===== src/rtl/split_result_collector.sv =====
// rtl/split_result_collector.sv - reduces per-split verdicts to candidate verdicts, counts them, queues satisfying IDs
module split_result_collector #(
    parameter int NUM_SPLITS = 4,
    parameter int ID_W       = 16,
    parameter int CNT_W      = 32,
    parameter int FIFO_DEPTH = 8
) (
    input  logic                          clk,
    input  logic                          rst_n,
    input  logic                          clear,
    input  logic                          in_valid,
    output logic                          in_ready,
    input  logic [ID_W-1:0]               in_id,
    input  logic [NUM_SPLITS-1:0]         in_x,
    output logic                          sol_valid,
    input  logic                          sol_ready,
    output logic [ID_W-1:0]               sol_id,
    output logic [CNT_W-1:0]              tested_cnt,
    output logic [CNT_W-1:0]              sat_cnt,
    output logic                          found,
    output logic [ID_W-1:0]               first_id,
    output logic                          overflow,
    output logic [$clog2(FIFO_DEPTH):0]   fifo_level
);

    localparam int AW = $clog2(FIFO_DEPTH);

    logic            s1_valid_q;
    logic            s1_sat_q;
    logic [ID_W-1:0] s1_id_q;

    logic [CNT_W-1:0] tested_q, tested_d;
    logic [CNT_W-1:0] sat_q, sat_d;
    logic             found_q, found_d;
    logic [ID_W-1:0]  first_id_q, first_id_d;
    logic             overflow_q, overflow_d;
    logic [AW:0]      wr_ptr_q, wr_ptr_d;
    logic [AW:0]      rd_ptr_q, rd_ptr_d;

    logic [ID_W-1:0]  mem_q [FIFO_DEPTH];

    logic accept;
    logic push;
    logic pop;
    logic full;
    logic wr_en;

    // The input never stalls; only a soft clear blocks acceptance.
    assign in_ready = ~clear;
    assign accept   = in_valid & ~clear;

    assign fifo_level = wr_ptr_q - rd_ptr_q;
    assign sol_valid  = (fifo_level != '0);
    assign pop        = sol_valid & sol_ready;
    assign full       = (wr_ptr_q[AW-1:0] == rd_ptr_q[AW-1:0]) && (wr_ptr_q[AW] != rd_ptr_q[AW]);
    assign push       = s1_valid_q & s1_sat_q;
    // A full FIFO still takes the push when the head leaves in the same cycle.
    assign wr_en      = push & (~full | pop) & ~clear;

    // Head is gated so an empty FIFO shows zero rather than stale storage.
    assign sol_id     = sol_valid ? mem_q[rd_ptr_q[AW-1:0]] : '0;

    assign tested_cnt = tested_q;
    assign sat_cnt    = sat_q;
    assign found      = found_q;
    assign first_id   = first_id_q;
    assign overflow   = overflow_q;

    // Stage 1: register the accepted candidate and its AND-reduced verdict.
    always_ff @(posedge clk or negedge rst_n) begin
        if (!rst_n) begin
            s1_valid_q <= 1'b0;
            s1_sat_q   <= 1'b0;
            s1_id_q    <= '0;
        end else if (clear) begin
            s1_valid_q <= 1'b0;
            s1_sat_q   <= 1'b0;
            s1_id_q    <= '0;
        end else begin
            s1_valid_q <= accept;
            s1_sat_q   <= &in_x;
            s1_id_q    <= in_id;
        end
    end

    // Stage 2 next state: saturating counters, first-hit latch, FIFO pointers; clear wins.
    always_comb begin
        tested_d   = tested_q;
        sat_d      = sat_q;
        found_d    = found_q;
        first_id_d = first_id_q;
        overflow_d = overflow_q;
        wr_ptr_d   = wr_ptr_q;
        rd_ptr_d   = rd_ptr_q;
        if (s1_valid_q) begin
            if (tested_q != '1) begin
                tested_d = tested_q + CNT_W'(1);
            end
            if (s1_sat_q) begin
                if (sat_q != '1) begin
                    sat_d = sat_q + CNT_W'(1);
                end
                if (!found_q) begin
                    found_d    = 1'b1;
                    first_id_d = s1_id_q;
                end
            end
        end
        if (push && full && !pop) begin
            overflow_d = 1'b1;
        end
        if (wr_en) begin
            wr_ptr_d = wr_ptr_q + 1'b1;
        end
        if (pop) begin
            rd_ptr_d = rd_ptr_q + 1'b1;
        end
        if (clear) begin
            tested_d   = '0;
            sat_d      = '0;
            found_d    = 1'b0;
            first_id_d = '0;
            overflow_d = 1'b0;
            wr_ptr_d   = '0;
            rd_ptr_d   = '0;
        end
    end

    // Stage 2 state register.
    always_ff @(posedge clk or negedge rst_n) begin
        if (!rst_n) begin
            tested_q   <= '0;
            sat_q      <= '0;
            found_q    <= 1'b0;
            first_id_q <= '0;
            overflow_q <= 1'b0;
            wr_ptr_q   <= '0;
            rd_ptr_q   <= '0;
        end else begin
            tested_q   <= tested_d;
            sat_q      <= sat_d;
            found_q    <= found_d;
            first_id_q <= first_id_d;
            overflow_q <= overflow_d;
            wr_ptr_q   <= wr_ptr_d;
            rd_ptr_q   <= rd_ptr_d;
        end
    end

    // FIFO storage; contents are meaningless once the pointers are reset.
    always_ff @(posedge clk) begin
        if (wr_en) begin
            mem_q[wr_ptr_q[AW-1:0]] <= s1_id_q;
        end
    end

endmodule

===== config.mk =====
export PLATFORM = ihp-sg13g2
export DESIGN_NAME = split_result_collector
export DESIGN_NICKNAME = d
export VERILOG_FILES = /design/src/rtl/split_result_collector.sv
export SDC_FILE = /design/constraint.sdc
export NUM_CORES = 1
export LEC_CHECK = 0
export ABC_CLOCK_PERIOD_IN_PS = 1700
export BUFFER_PORTS_ARGS = -buffer_cell sg13g2_buf_2
export CAP_MARGIN = 20
export CORE_MARGIN = 22
export CORE_UTILIZATION = 36
export CTS_CLUSTER_SIZE = 6
export DETAILED_ROUTE_END_ITERATION = 7
export HOLD_SLACK_MARGIN = 0.1
export PLACE_DENSITY = 0.55
export SLEW_MARGIN = 0
export SYNTH_ARGS = -nofsm -noshare
export SYNTH_HDL_FRONTEND = slang
export SYNTH_SLANG_ARGS = --single-unit

===== constraint.sdc =====
create_clock -name clk -period 1.7 [get_ports clk]
set_input_delay 0.17 -clock clk [delete_from_list [all_inputs] [get_ports clk]]
set_output_delay 0.17 -clock clk [all_outputs]
set_load 0.02 [all_outputs]

### Word level (Yosys, flattened, before mapping)

Memory sizes are Yosys's and may differ from the RTL's.
Index checks and enable logic that the tools add are counted.
W data, S select, Z words.

| storage, ports and cells | value |
|---|---|
| output and inout bits | 104 |
| RAM bits | 128 |
| memories | 1 |
| register bits after elaboration | 108 |
| logic and storage cells | 72 |

Memory list:

| name | depth | width | read ports | clocked after Yosys merged registers in | wr ports | RTL line | text |
|---|---|---|---|---|---|---|---|
| mem_q | 8 | 16 | 1 | 0 | 1 | 40 | `logic [ID_W-1:0] mem_q [FIFO_DEPTH];` |

| cells by class | value |
|---|---|
| add/sub/neg operators | 5 |
| bitwise operators | 8 |
| reductions and logical operators | 17 |
| muxes and demuxes | 26 |
| equal/unequal tests | 5 |

Operators with widths:

| operator | count |
|---|---|
| $mux W32 | 7 |
| $mux W16 | 6 |
| $add A32 B1 Y32 const B | 2 |
| $ne A32 B32 Y1 const B | 2 |
| $mux W4 | 4 |
| $reduce_bool A2 Y1 | 7 |
| $mux W1 | 9 |
| $add A4 B1 Y4 const B | 2 |
| $reduce_and A3 Y1 | 2 |
| $and A1 B1 Y1 | 5 |
| $reduce_and A2 Y1 | 2 |
| $reduce_and A4 Y1 | 1 |
| $reduce_bool A4 Y1 | 1 |
| $sub A4 B4 Y4 | 1 |
| $eq A3 B3 Y1 | 1 |
| $logic_and A1 B1 Y1 | 3 |
| $ne A2 B2 Y1 const B | 1 |
| $not A1 Y1 | 2 |
| $logic_not A1 Y1 | 1 |
| $ne A1 B1 Y1 | 1 |
| $or A1 B1 Y1 | 1 |

### Depth between registers and ports, before layout

Gate-level depths: netlist of the first run.

| logic depth | value |
|---|---|
| word-level depth | 8 |
| gate-level depth with buffers | 11 |

### Worst setup path before layout of the first run

Ideal clock, no wire load.

| timing | value |
|---|---|
| path type | reg-to-reg |
| from | register wr_ptr_q[1] |
| to | memory mem_q[0][10] |
| data required time | 1.578 ns |
| path buffers | 5 |
| stages on the path, launching flop included | 12 |
| slack | 0.279 ns |
| arrival time | 1.299 ns |
| library setup time | 0.122 ns |
| period minus slack after synthesis | 1.421 ns |
| path through | dfrbpq_1 > buf_8 > inv_2 > o21ai_1 > nand3_1 > and2_1 > buf_4 > buf_16 > nor4_2 > buf_8 > buf_16 > mux2_1 |

| between the ends | value |
|---|---|
| word-level cells in the longest chain between the ends | 8 |

Ends and longest elaborated chain:

| item | RTL line | text |
|---|---|---|
| from (decl) | 37 | `logic [AW:0] wr_ptr_q, wr_ptr_d;` |
| from (signal assigned) | 145 | `wr_ptr_q <= wr_ptr_d;` |
| $sub A4 B4 Y4 or $eq A3 B3 Y1 (tied branches) | 52, 55 |  |
| $reduce_bool A4 Y1 or $logic_and A1 B1 Y1 (tied branches) | 53, 55 |  |
| $and A1 B1 Y1 or $not A1 Y1 (tied branches) | 54, 58 |  |
| $or A1 B1 Y1 | 58 | `assign wr_en = push & (~full \| pop) & ~clear;` |
| $and A1 B1 Y1 (2 in series) | 58 |  |
| $mux W1 | 152 | `if (wr_en) begin` |
| $mux W1 (implied by the code) | 153 | `mem_q[wr_ptr_q[AW-1:0]] <= s1_id_q;` |
| to (decl) | 40 |  |

Several ways; a longest one is shown, not always the timed one.

### Worst setup path in the final report of the first run

| timing | value |
|---|---|
| from | register rd_ptr_q[0] |
| to | memory mem_q[2][3] |

| between the ends | value |
|---|---|
| word-level cells in the longest chain between the ends | 8 |

Ends and longest elaborated chain:

| item | RTL line | text |
|---|---|---|
| from (decl) | 38 | `logic [AW:0] rd_ptr_q, rd_ptr_d;` |
| from (signal assigned) | 146 | `rd_ptr_q <= rd_ptr_d;` |
| $sub A4 B4 Y4 or $eq A3 B3 Y1 (tied branches) | 52, 55 |  |
| $reduce_bool A4 Y1 or $logic_and A1 B1 Y1 (tied branches) | 53, 55 |  |
| $and A1 B1 Y1 or $not A1 Y1 (tied branches) | 54, 58 |  |
| $or A1 B1 Y1 * | 58 |  |
| $and A1 B1 Y1 * (2 in series) | 58 |  |
| $mux W1 * | 152 |  |
| $mux W1 (implied by the code) * | 153 |  |

Mark *: on every way between the ends. The rest lies on a longest branch, timed or not.

==> metrics.md, run 1 <==
| Metric | Value |
|---|---|
| Yosys reg bits | `236` |
| ANT cells | `0` |
| Initial core utilization | `0.366` |
| Crit end category | `flop` |
| Die span in y | `282 microns` |
| PwrDens | `538 nW/um^2` |
| Antenna-violating nets left | `0` |
| Slack of the critical path | `about 0.11 ns` |
| FMAX | `629 MHz` |
| Yosys cell types | `38` |
| Final setup viols | `0` |
| Vias in the first global route | `8172` |
| WL/cell | `30.8 microns` |
| Leakage | `2080 nW` |
| I/O pins | `roughly 130` |
| Total CTS buffers | `49` |
| Cell Chain, Critical Path | `nor2b_2, o21ai_1, nand3_1, and2_2, buf_1, or4_1, buf_2, mux2_1` |
| Leading cell type in the layout, fill and taps excluded | `dfrbpq_1` |
| Detailed Route WL | `39500 microns` |
| DRT iter0 DRCs | `between 200 and 300` |
| Initial antenna violation count | `0` |
| Warnings, synthesis | `1` |
| Placed inst area | `22400 sq um` |
| Post-synth top flop | `dfrbpq_1` |
| Worst endpoint required time | `1.88 ns` |
| Crit path time final | `roughly 1.6 ns` |
| Worst path bufs/invs | `2` |
| Crit path launch type | `flop` |
| Syn Std Cell Area | `20400 sq um` |
| TAP cells | `0` |
| DP HPWL | `30100 microns` |
| Clk sinks | `236` |
| Slowest stage delay, CP | `0.25 ns` |
| CP arrival | `approximately 1.8 ns` |
| Max-fanout violation count | `0` |
| Util after Layout | `0.450` |
| CTS tree | `done` |
| Die X-Extent | `282 microns` |
| Max Fanout on Critical Path | `8` |
| Cells after Synth | `916` |
| Root buf cell | `buf_8` |
| Vias per cell | `5.83` |
| Htree depth | `3` |
| Commonest cells after routing, fill and taps aside | `dfrbpq_1 (234), buf_2 (144), mux2_1 (128), tiehi (128), nor2_1 (86)` |
| CP delay by family, top | `simple AND/OR/NAND/NOR gates` |
| # placed instances | `1201` |
| VDD IR max | `8900 uV` |
| Status | `finished clean` |
| Max-Cap Viols | `0` |
| Largest net degree at the start of global routing | `9` |
| Worst Tran Pin Value | `0.421 ns` |
| Slew margin rel. | `0.832` |
| Avg Cell Area, Syn | `22.3 sq um` |
| Clock Latency Late Sink | `0.31 ns` |
| Row count | `62` |
| Port Buf Inserts | `128` |
| Cell area after layout | `25100 sq um` |
| Seq/Total Area, Yosys | `0.567` |
| Area Growth Syn to Fin | `22.8%` |
| Global route total overflow | `0` |
| CTS max path bufs | `3` |
| Initial DRT Pass Iterations | `4` |
| Critical-path top delay cell | `or4_1` |
| Final Skew | `0.0127 ns` |
| Total core area | `approximately 56000 sq um` |
| WS Path Type | `flop to flop` |
| Vias | `7466` |
| Max Slew Vio Count | `0` |
| First-pass GRT wire length | `59500 microns` |
| GRT Util Overall | `0.0645` |
| Post-place setup slack | `-0.115 ns` |
| RSZ-0062 raised after global routing | `false` |
| Die Area | `around 80000 sq um` |
| GPL Wtd Cong | `0.549` |
| Non-filler cells, final | `between 1000 and 1500` |
| Clk slew on worst S/H paths | `0.02 ns` |
| DRC | `0` |
| Tcrit/Tclk final | `0.935` |
| Total power | `13.5 mW` |
| Ratio of cells with drive above 1 in the final layout | `0.180` |
| Count of final hold-check violations | `0` |
| Class of the worst hold path | `input port to async pin` |
| Nets@finish | `1306` |
-- routing by layer --
| metal | vias to the layer above | share of wire | track usage | routed length [microns] |
|---|---|---|---|---|
| Metal5 | - | 0 | 0 | 0 |
| Metal4 | 0 | 0.0036 | 0 | 143 |
| Metal3 | 31 | 0.47 | 0.110 | 18500 |
| Metal2 | 3409 | 0.53 | 0.152 | 20800 |
| Metal1 | 4026 | - | - | - |
-- synth_stat cells, drive strengths merged (3+ instances only) --
cell      n  area [sq um]
a21o      3          38.1
or4       4          58.1
nand3    31           281
nor4     10           163
nor3     20           196
inv      31           171
o21ai     8          72.6
or3       3          38.1
nand2    27           200
mux4     32          1220
and3      8           102
mux2    128          2320
and2     14           127
buf      83          1000
a22oi    16           174
nor2b    37           339
xnor2    18           261
nor2     86           624
nand4    23           250
dfrbpq  236         11600
xor2     40           581
or2       3          27.2
and4     15           220
a21oi    34           308
-- metrics by stage --
step           setup TNS [ns]  hold WS (ns)
3_3_place_gp           -0.240         0.294
4_1_cts              -0.00780         0.108
6_report                    0         0.130
5_1_grt                     0         0.109
3_5_place_dp           -0.420         0.288
2_1_floorplan               0         0.257
-- flip-flops by register name, indices dropped and copies added (netlist names), 4 cells and up --
register	flops
mem_q	128
sat_cnt	32
tested_cnt	32
first_id	16
s1_id_q	16
rd_ptr_q	4
wr_ptr_q	4
-- power by group --
| group | internal [mW] | total, mW | switching [mW] |
|---|---|---|---|
| Combinational | 0.122 | 0.293 | 0.171 |
| Sequential | 7.57 | 7.59 | 0.0196 |
| Clock | 3.79 | 5.59 | 1.79 |
-- logic make-up (layout without fill, tap and decap cells) --
group,count (synthesis),after routing,share of synthesized area
other,1,128,0.000356
AND/OR/NAND/NOR,284,284,0.130
flip-flops,236,236,0.567
XOR/XNOR,58,58,0.0413
AO/OA/AOI/OAI,63,63,0.0305
buffers and inverters,114,351,0.0574
multiplexers,160,160,0.174
-- path summary, 6_finish.rpt --
path / from / end / slack, ns / depth (start not counted)
worst max-delay path: rd_ptr_q[0] / mem_q[2][3] / 0.11 / 8
min in group clk: sol_ready / rd_ptr_q[1] / 0.16 / 4
max in group asynchronous: rst_n / s1_id_q[11] / 1.03 / 3
worst min register to register: overflow / overflow / 0.29 / 2
worst max register to register: rd_ptr_q[0] / mem_q[2][3] / 0.11 / 8
worst min-delay path: rst_n / tested_cnt[4] / 0.13 / 1
-- repair_timing --
item                                    CTS  global route
hold endpoints to repair                 19             0
endpoints found under the setup margin   16           116
hold buffers                             20             0
setup buffers                             0             9
pin swaps                                 0             5
gates resized for setup                  21            14
-- layout make-up --
class                   count  area, sq um
clock buffers              49         2030
clock inverters             1         10.9
fillers                  3218        30600
inverters                  31          171
multi-input cells         565         7670
flip-flops and latches    236        11600
tie cells                 128          929
repair buffers            270         2680
(Power assumes the default switching activity.)
==> run 2: changes to the inputs <==
Settings changed: PLACE_DENSITY 0.55 to 0.54.
==> metrics.md, run 2 (synthesis results as in run 1) <==
| Metric | Value |
|---|---|
| FMAX | `633 MHz` |
| Slew margin rel. | `0.864` |
| Util after Layout | `0.447` |
| Port Buf Inserts | `between 100 and 150` |
| Crit path time final | `1.58 ns` |
| WL/cell | `30.7 microns` |
| Worst endpoint required time | `about 1.5 ns` |
| Vias | `7419` |
| Ratio of cells with drive above 1 in the final layout | `0.175` |
| Total core area | `55700 sq um` |
| Setup TNS | `0 ns` |
| Tcrit/Tclk final | `0.929` |
| GPL Wtd Cong | `0.552` |
| CTS max path bufs | `3` |
| Leakage | `2080 nW` |
| Multi-input logic area | `7670 sq um` |
| Max-Cap Viols | `0` |
| DP HPWL | `29900 microns` |
| Metal2 WL | `20300 microns` |
| Crit end category | `output pin` |
| Max FFs per register | `128` |
| Leading cell type in the layout, fill and taps excluded | `dfrbpq_1` |
| ANT cells | `0` |
| Count of final hold-check violations | `0` |
| Total area of sequential cells | `about 12000 sq um` |
| Vias per cell | `5.82` |
| TAP cells | `0` |
| Vias in the first global route | `8060` |
| Placed inst area | `around 22000 sq um` |
| Crit path launch type | `flop` |
| Critical-path top delay cell | `mux4_1` |
| WS Path Type | `flop to output pin` |
| DRC | `0` |
| Max Slew Vio Count | `0` |
| First-pass GRT wire length | `59100 microns` |
| Slowest stage delay, CP | `0.26 ns` |
| Largest net degree at the start of global routing | `9` |
| Clock Latency Late Sink | `around 0.30 ns` |
| Cell Chain, Critical Path | `buf_4, buf_8, buf_1, mux4_1, a21oi_1, nor2_1, buf_2` |
| Slack of the critical path | `0.121 ns` |
| GRT Util Overall | `0.0635` |
| Max-fanout violation count | `0` |
| Initial core utilization | `0.366` |
| Status | `finished clean` |
| Row count | `62` |
| Cell area after layout | `24900 sq um` |
| Nets@finish | `1300` |
| Post-place setup slack | `about 0.030 ns` |
| Total power | `between 10 and 15 mW` |
| Clk sinks | `about 240` |
| Htree depth | `3` |
| Commonest cells after routing, fill and taps aside | `dfrbpq_1 (235), buf_2 (145), mux2_1 (128), tiehi (128)` |
| RSZ-0062 raised after global routing | `true` |
| Clk slew on worst S/H paths | `0.02 ns` |
| Final setup viols | `0` |
| Metal4 routed WL | `246 microns` |
| CP arrival | `1.41 ns` |
| Initial DRT Pass Iterations | `4` |
| Die X-Extent | `282 microns` |
| Metal3 WL | `18500 microns` |
| Worst Tran Pin Value | `0.342 ns` |
| VDD IR max | `between 7000 and 8000 uV` |
| Max Fanout on Critical Path | `8` |
| I/O pins | `approximately 130` |
| Area Growth Syn to Fin | `22.0%` |
| Final Skew | `0.00758 ns` |
| CTS tree | `done` |
| Total CTS buffers | `49` |
| Root buf cell | `buf_8` |
| Class of the worst hold path | `input port to async pin` |
| Initial antenna violation count | `0` |
| Global route total overflow | `0` |
| Antenna-violating nets left | `0` |
| Filler cell count | `3227` |
| DRT iter0 DRCs | `267` |
| Detailed Route WL | `roughly 40000 microns` |
| Die span in y | `282 microns` |
| Die Area | `79600 sq um` |
| PwrDens | `around 540 nW/um^2` |
==> run 2: changes by cell type in the layout (fill, tap and decap cells not counted), sizes merged <==
cell | before | now
buf | 299 | 294
dlygate4sd3 | 20 | 19
==> run 2: repair_timing <==
| action | in CTS | in global routing |
|---|---|---|
| pin swaps | 0 | 3 |
| setup buffers | 0 | 5 |
| hold buffers | 19 | 0 |
| gates cloned | 0 | 0 |
| setup endpoints to repair | 16 | 48 |
| hold endpoints to repair | 18 | 0 |
| gates resized for setup | 16 | 9 |
==> run 2: layout make-up <==
type / count / area share
multi-input cells: 565 / 0.308
tie cells: 128 / 0.0373
clock inverters: 1 / 0.000437
clock buffers: 49 / 0.0814
inverters: 31 / 0.00685
flip-flops and latches: 236 / 0.465
repair buffers: 264 / 0.101
==> run 2: per-stage QoR <==
stage                     std cells  hold slack, ns
after CTS                      1269           0.104
final                          1274           0.135
after global placement         1200           0.282
after global routing           1274           0.103
after detailed placement       1200           0.286
after floorplan                1043           0.257
==> run 2: worst paths after layout <==
kind                        startpoint             to  slack [ns]  depth (start not counted)
hold / removal                   rst_n  tested_cnt[4]        0.14                          1
hold reg to reg            s1_id_q[13]   first_id[13]        0.30                          2
min in group clk                 clear       s1_sat_q        0.21                          3
max in group asynchronous        rst_n   first_id[11]        1.07                          3
setup / recovery           rd_ptr_q[0]      sol_id[1]        0.12                          7
setup reg to reg           rd_ptr_q[0]    mem_q[6][4]        0.14                          8
==> run 2: critical path: cells and delay by family, from the launching register on <==
family                 cells  cell delay (ns)
buffers and inverters      4             0.52
multiplexers               1             0.26
AND/OR/NAND/NOR            1             0.04
flip-flops                 1             0.20
AO/OA/AOI/OAI              1             0.08
==> run 2: where the power goes <==
part / internal [mW] / switching [mW]
sequential: 7.57 / 0.0160
clock: 3.79 / 1.77
combinational: 0.118 / 0.169
total: 11.5 / 1.95
==> run 2: per-layer routing <==
metal | vias to the layer above | track usage | share of wire
Metal2 | 3372 | 0.148 | 0.52
Metal4 | 0 | 0.000483 | 0.0063
Metal5 | - | 0 | 0
Metal3 | 45 | 0.109 | 0.47
Metal1 | 4002 | - | -
==> run 3: changes to the inputs <==
Settings changed: CORE_MARGIN 22 to 20.
==> metrics.md, run 3 (synthesis results as in run 1) <==
| Metric | Value |
|---|---|
| Slew margin rel. | `0.882` |
| Row count | `62` |
| Global route total overflow | `0` |
| Commonest cells after routing, fill and taps aside | `dfrbpq_1 (235), buf_2 (154), mux2_1 (128), tiehi (128), nor2_1 (85)` |
| FMAX | `between 600 and 700 MHz` |
| Die span in y | `278 microns` |
| Worst endpoint required time | `between 1.5 and 2 ns` |
| Max-fanout violation count | `0` |
| Max Fanout on Critical Path | `7` |
| Worst Tran Pin Value | `0.295 ns` |
| Leakage | `2080 nW` |
| Hold WS | `0.202 ns` |
| Final Skew | `0.00681 ns` |
| GRT Util Overall | `0.0666` |
| Worst R2R Setup Slack | `approximately 0.14 ns` |
| Tcrit/Tclk final | `0.946` |
| Total power | `13.5 mW` |
| CTS max path bufs | `3` |
| Area Growth Syn to Fin | `22.0%` |
| Status | `finished clean` |
| Final setup viols | `0` |
| Htree depth | `3` |
| # placed instances | `1200` |
| TAP cells | `0` |
| Count of final hold-check violations | `0` |
| Class of the worst hold path | `input port to flop` |
| Nets@finish | `1300` |
| Ratio of cells with drive above 1 in the final layout | `0.183` |
| Max FFs per register | `approximately 130` |
| Vias in the first global route | `approximately 8300` |
| CTS tree | `done` |
| Clock Latency Late Sink | `0.30 ns` |
| Die Area | `77300 sq um` |
| First-pass GRT wire length | `slightly below 60000 microns` |
| Max Slew Vio Count | `0` |
| Util after Layout | `0.447` |
| ANT cells | `0` |
| DP HPWL | `a little under 30000 microns` |
| Root buf cell | `buf_8` |
| Crit path launch type | `flop` |
| PwrDens | `541 nW/um^2` |
| Max-Cap Viols | `0` |
| CP arrival | `1.44 ns` |
| Total core area | `~56000 sq um` |
| Filler cell count | `3200` |
| Clk slew on worst S/H paths | `0.02 ns` |
| Vias | `between 7000 and 8000` |
| Initial core utilization | `0.366` |
| GPL Wtd Cong | `0.548` |
| Port Buf Inserts | `128` |
| Crit path time final | `~1.6 ns` |
| Initial DRT Pass Iterations | `4` |
| Non-filler cells, final | `1274` |
| Clk sinks | `236` |
| WL/cell | `30.8 microns` |
| Total CTS buffers | `49` |
| VDD IR max | `10600 uV` |
| Crit end category | `output pin` |
| WS Path Type | `flop to output pin` |
| Detailed Route WL | `39200 microns` |
| RSZ-0062 raised after global routing | `true` |
| Vias per cell | `5.81` |
| DRT iter0 DRCs | `239` |
| Largest net degree at the start of global routing | `9` |
| I/O pins | `between 100 and 150` |
| Antenna-violating nets left | `0` |
| Leading cell type in the layout, fill and taps excluded | `dfrbpq_1` |
| Initial antenna violation count | `0` |
| DRC | `0` |
| Die X-Extent | `around 280 microns` |
==> run 3: cell count changes in the layout (fill, tap and decap cells not counted), moves of 2 or more <==
cell     change
a21oi_2      -2
buf_2        +9
buf_1       -10
buf_4        +2
a21oi_1      +2
==> run 3: metrics by stage <==
stage	instance area (sq um)	setup WS [ns]	setup TNS [ns]
after global routing	24900	-0.0354	-0.0754
final	24900	0.0914	0
after CTS	24800	0.000604	0
after global placement	22400	-0.0628	-0.586
after detailed placement	22400	-0.0667	-0.654
after floorplan	21300	0.279	0
==> run 3: power by group <==
group	switching, mW	internal (mW)
Combinational	0.170	0.118
Sequential	0.0161	7.57
Clock	1.79	3.79
Total	1.98	11.5
==> run 3: cell type report <==
type | instances | area, sq um | area share
tie | 128 | 929 | 0.0373
inverter | 31 | 171 | 0.00685
multi-input combinational | 565 | 7670 | 0.308
timing repair buffer | 264 | 2530 | 0.102
clock inverter | 1 | 10.9 | 0.000437
clock buffer | 49 | 2030 | 0.0814
sequential | 236 | 11600 | 0.464
==> run 3: per-layer routing <==
metal	wire, microns	track usage	vias up	part of all wire
Metal1	-	-	4007	-
Metal2	20200	0.153	3367	0.52
Metal3	18900	0.117	26	0.48
Metal4	107	0	2	0.0027
Metal5	1	0	-	0.000025
==> run 3: worst max-delay path: stages, from the launching register on <==
cell	delay, ns
dfrbpq_1	0.20
buf_4	0.16
buf_4	0.17
mux4_1	0.25
nor2b_1	0.08
a21oi_1	0.11
nor2_1	0.06
buf_2	0.10
==> run 3: what timing repair did <==
| action | in CTS | in global routing |
|---|---|---|
| pin swaps | 1 | 2 |
| endpoints found under the hold margin | 18 | 0 |
| gates resized for setup | 22 | 6 |
| endpoints found under the setup margin | 30 | 88 |
| hold buffers | 19 | 0 |
| setup buffers | 2 | 3 |
==> run 3: worst paths after layout <==
kind | startpoint | end | cells past startpoint
max in group asynchronous | rst_n | s1_id_q[2] | 4
min | sol_ready | rd_ptr_q[1] | 4
min in group asynchronous | rst_n | wr_ptr_q[2] | 2
max | rd_ptr_q[0] | sol_id[11] | 7
max reg2reg | rd_ptr_q[0] | mem_q[5][9] | 8
min reg2reg | overflow | overflow | 2
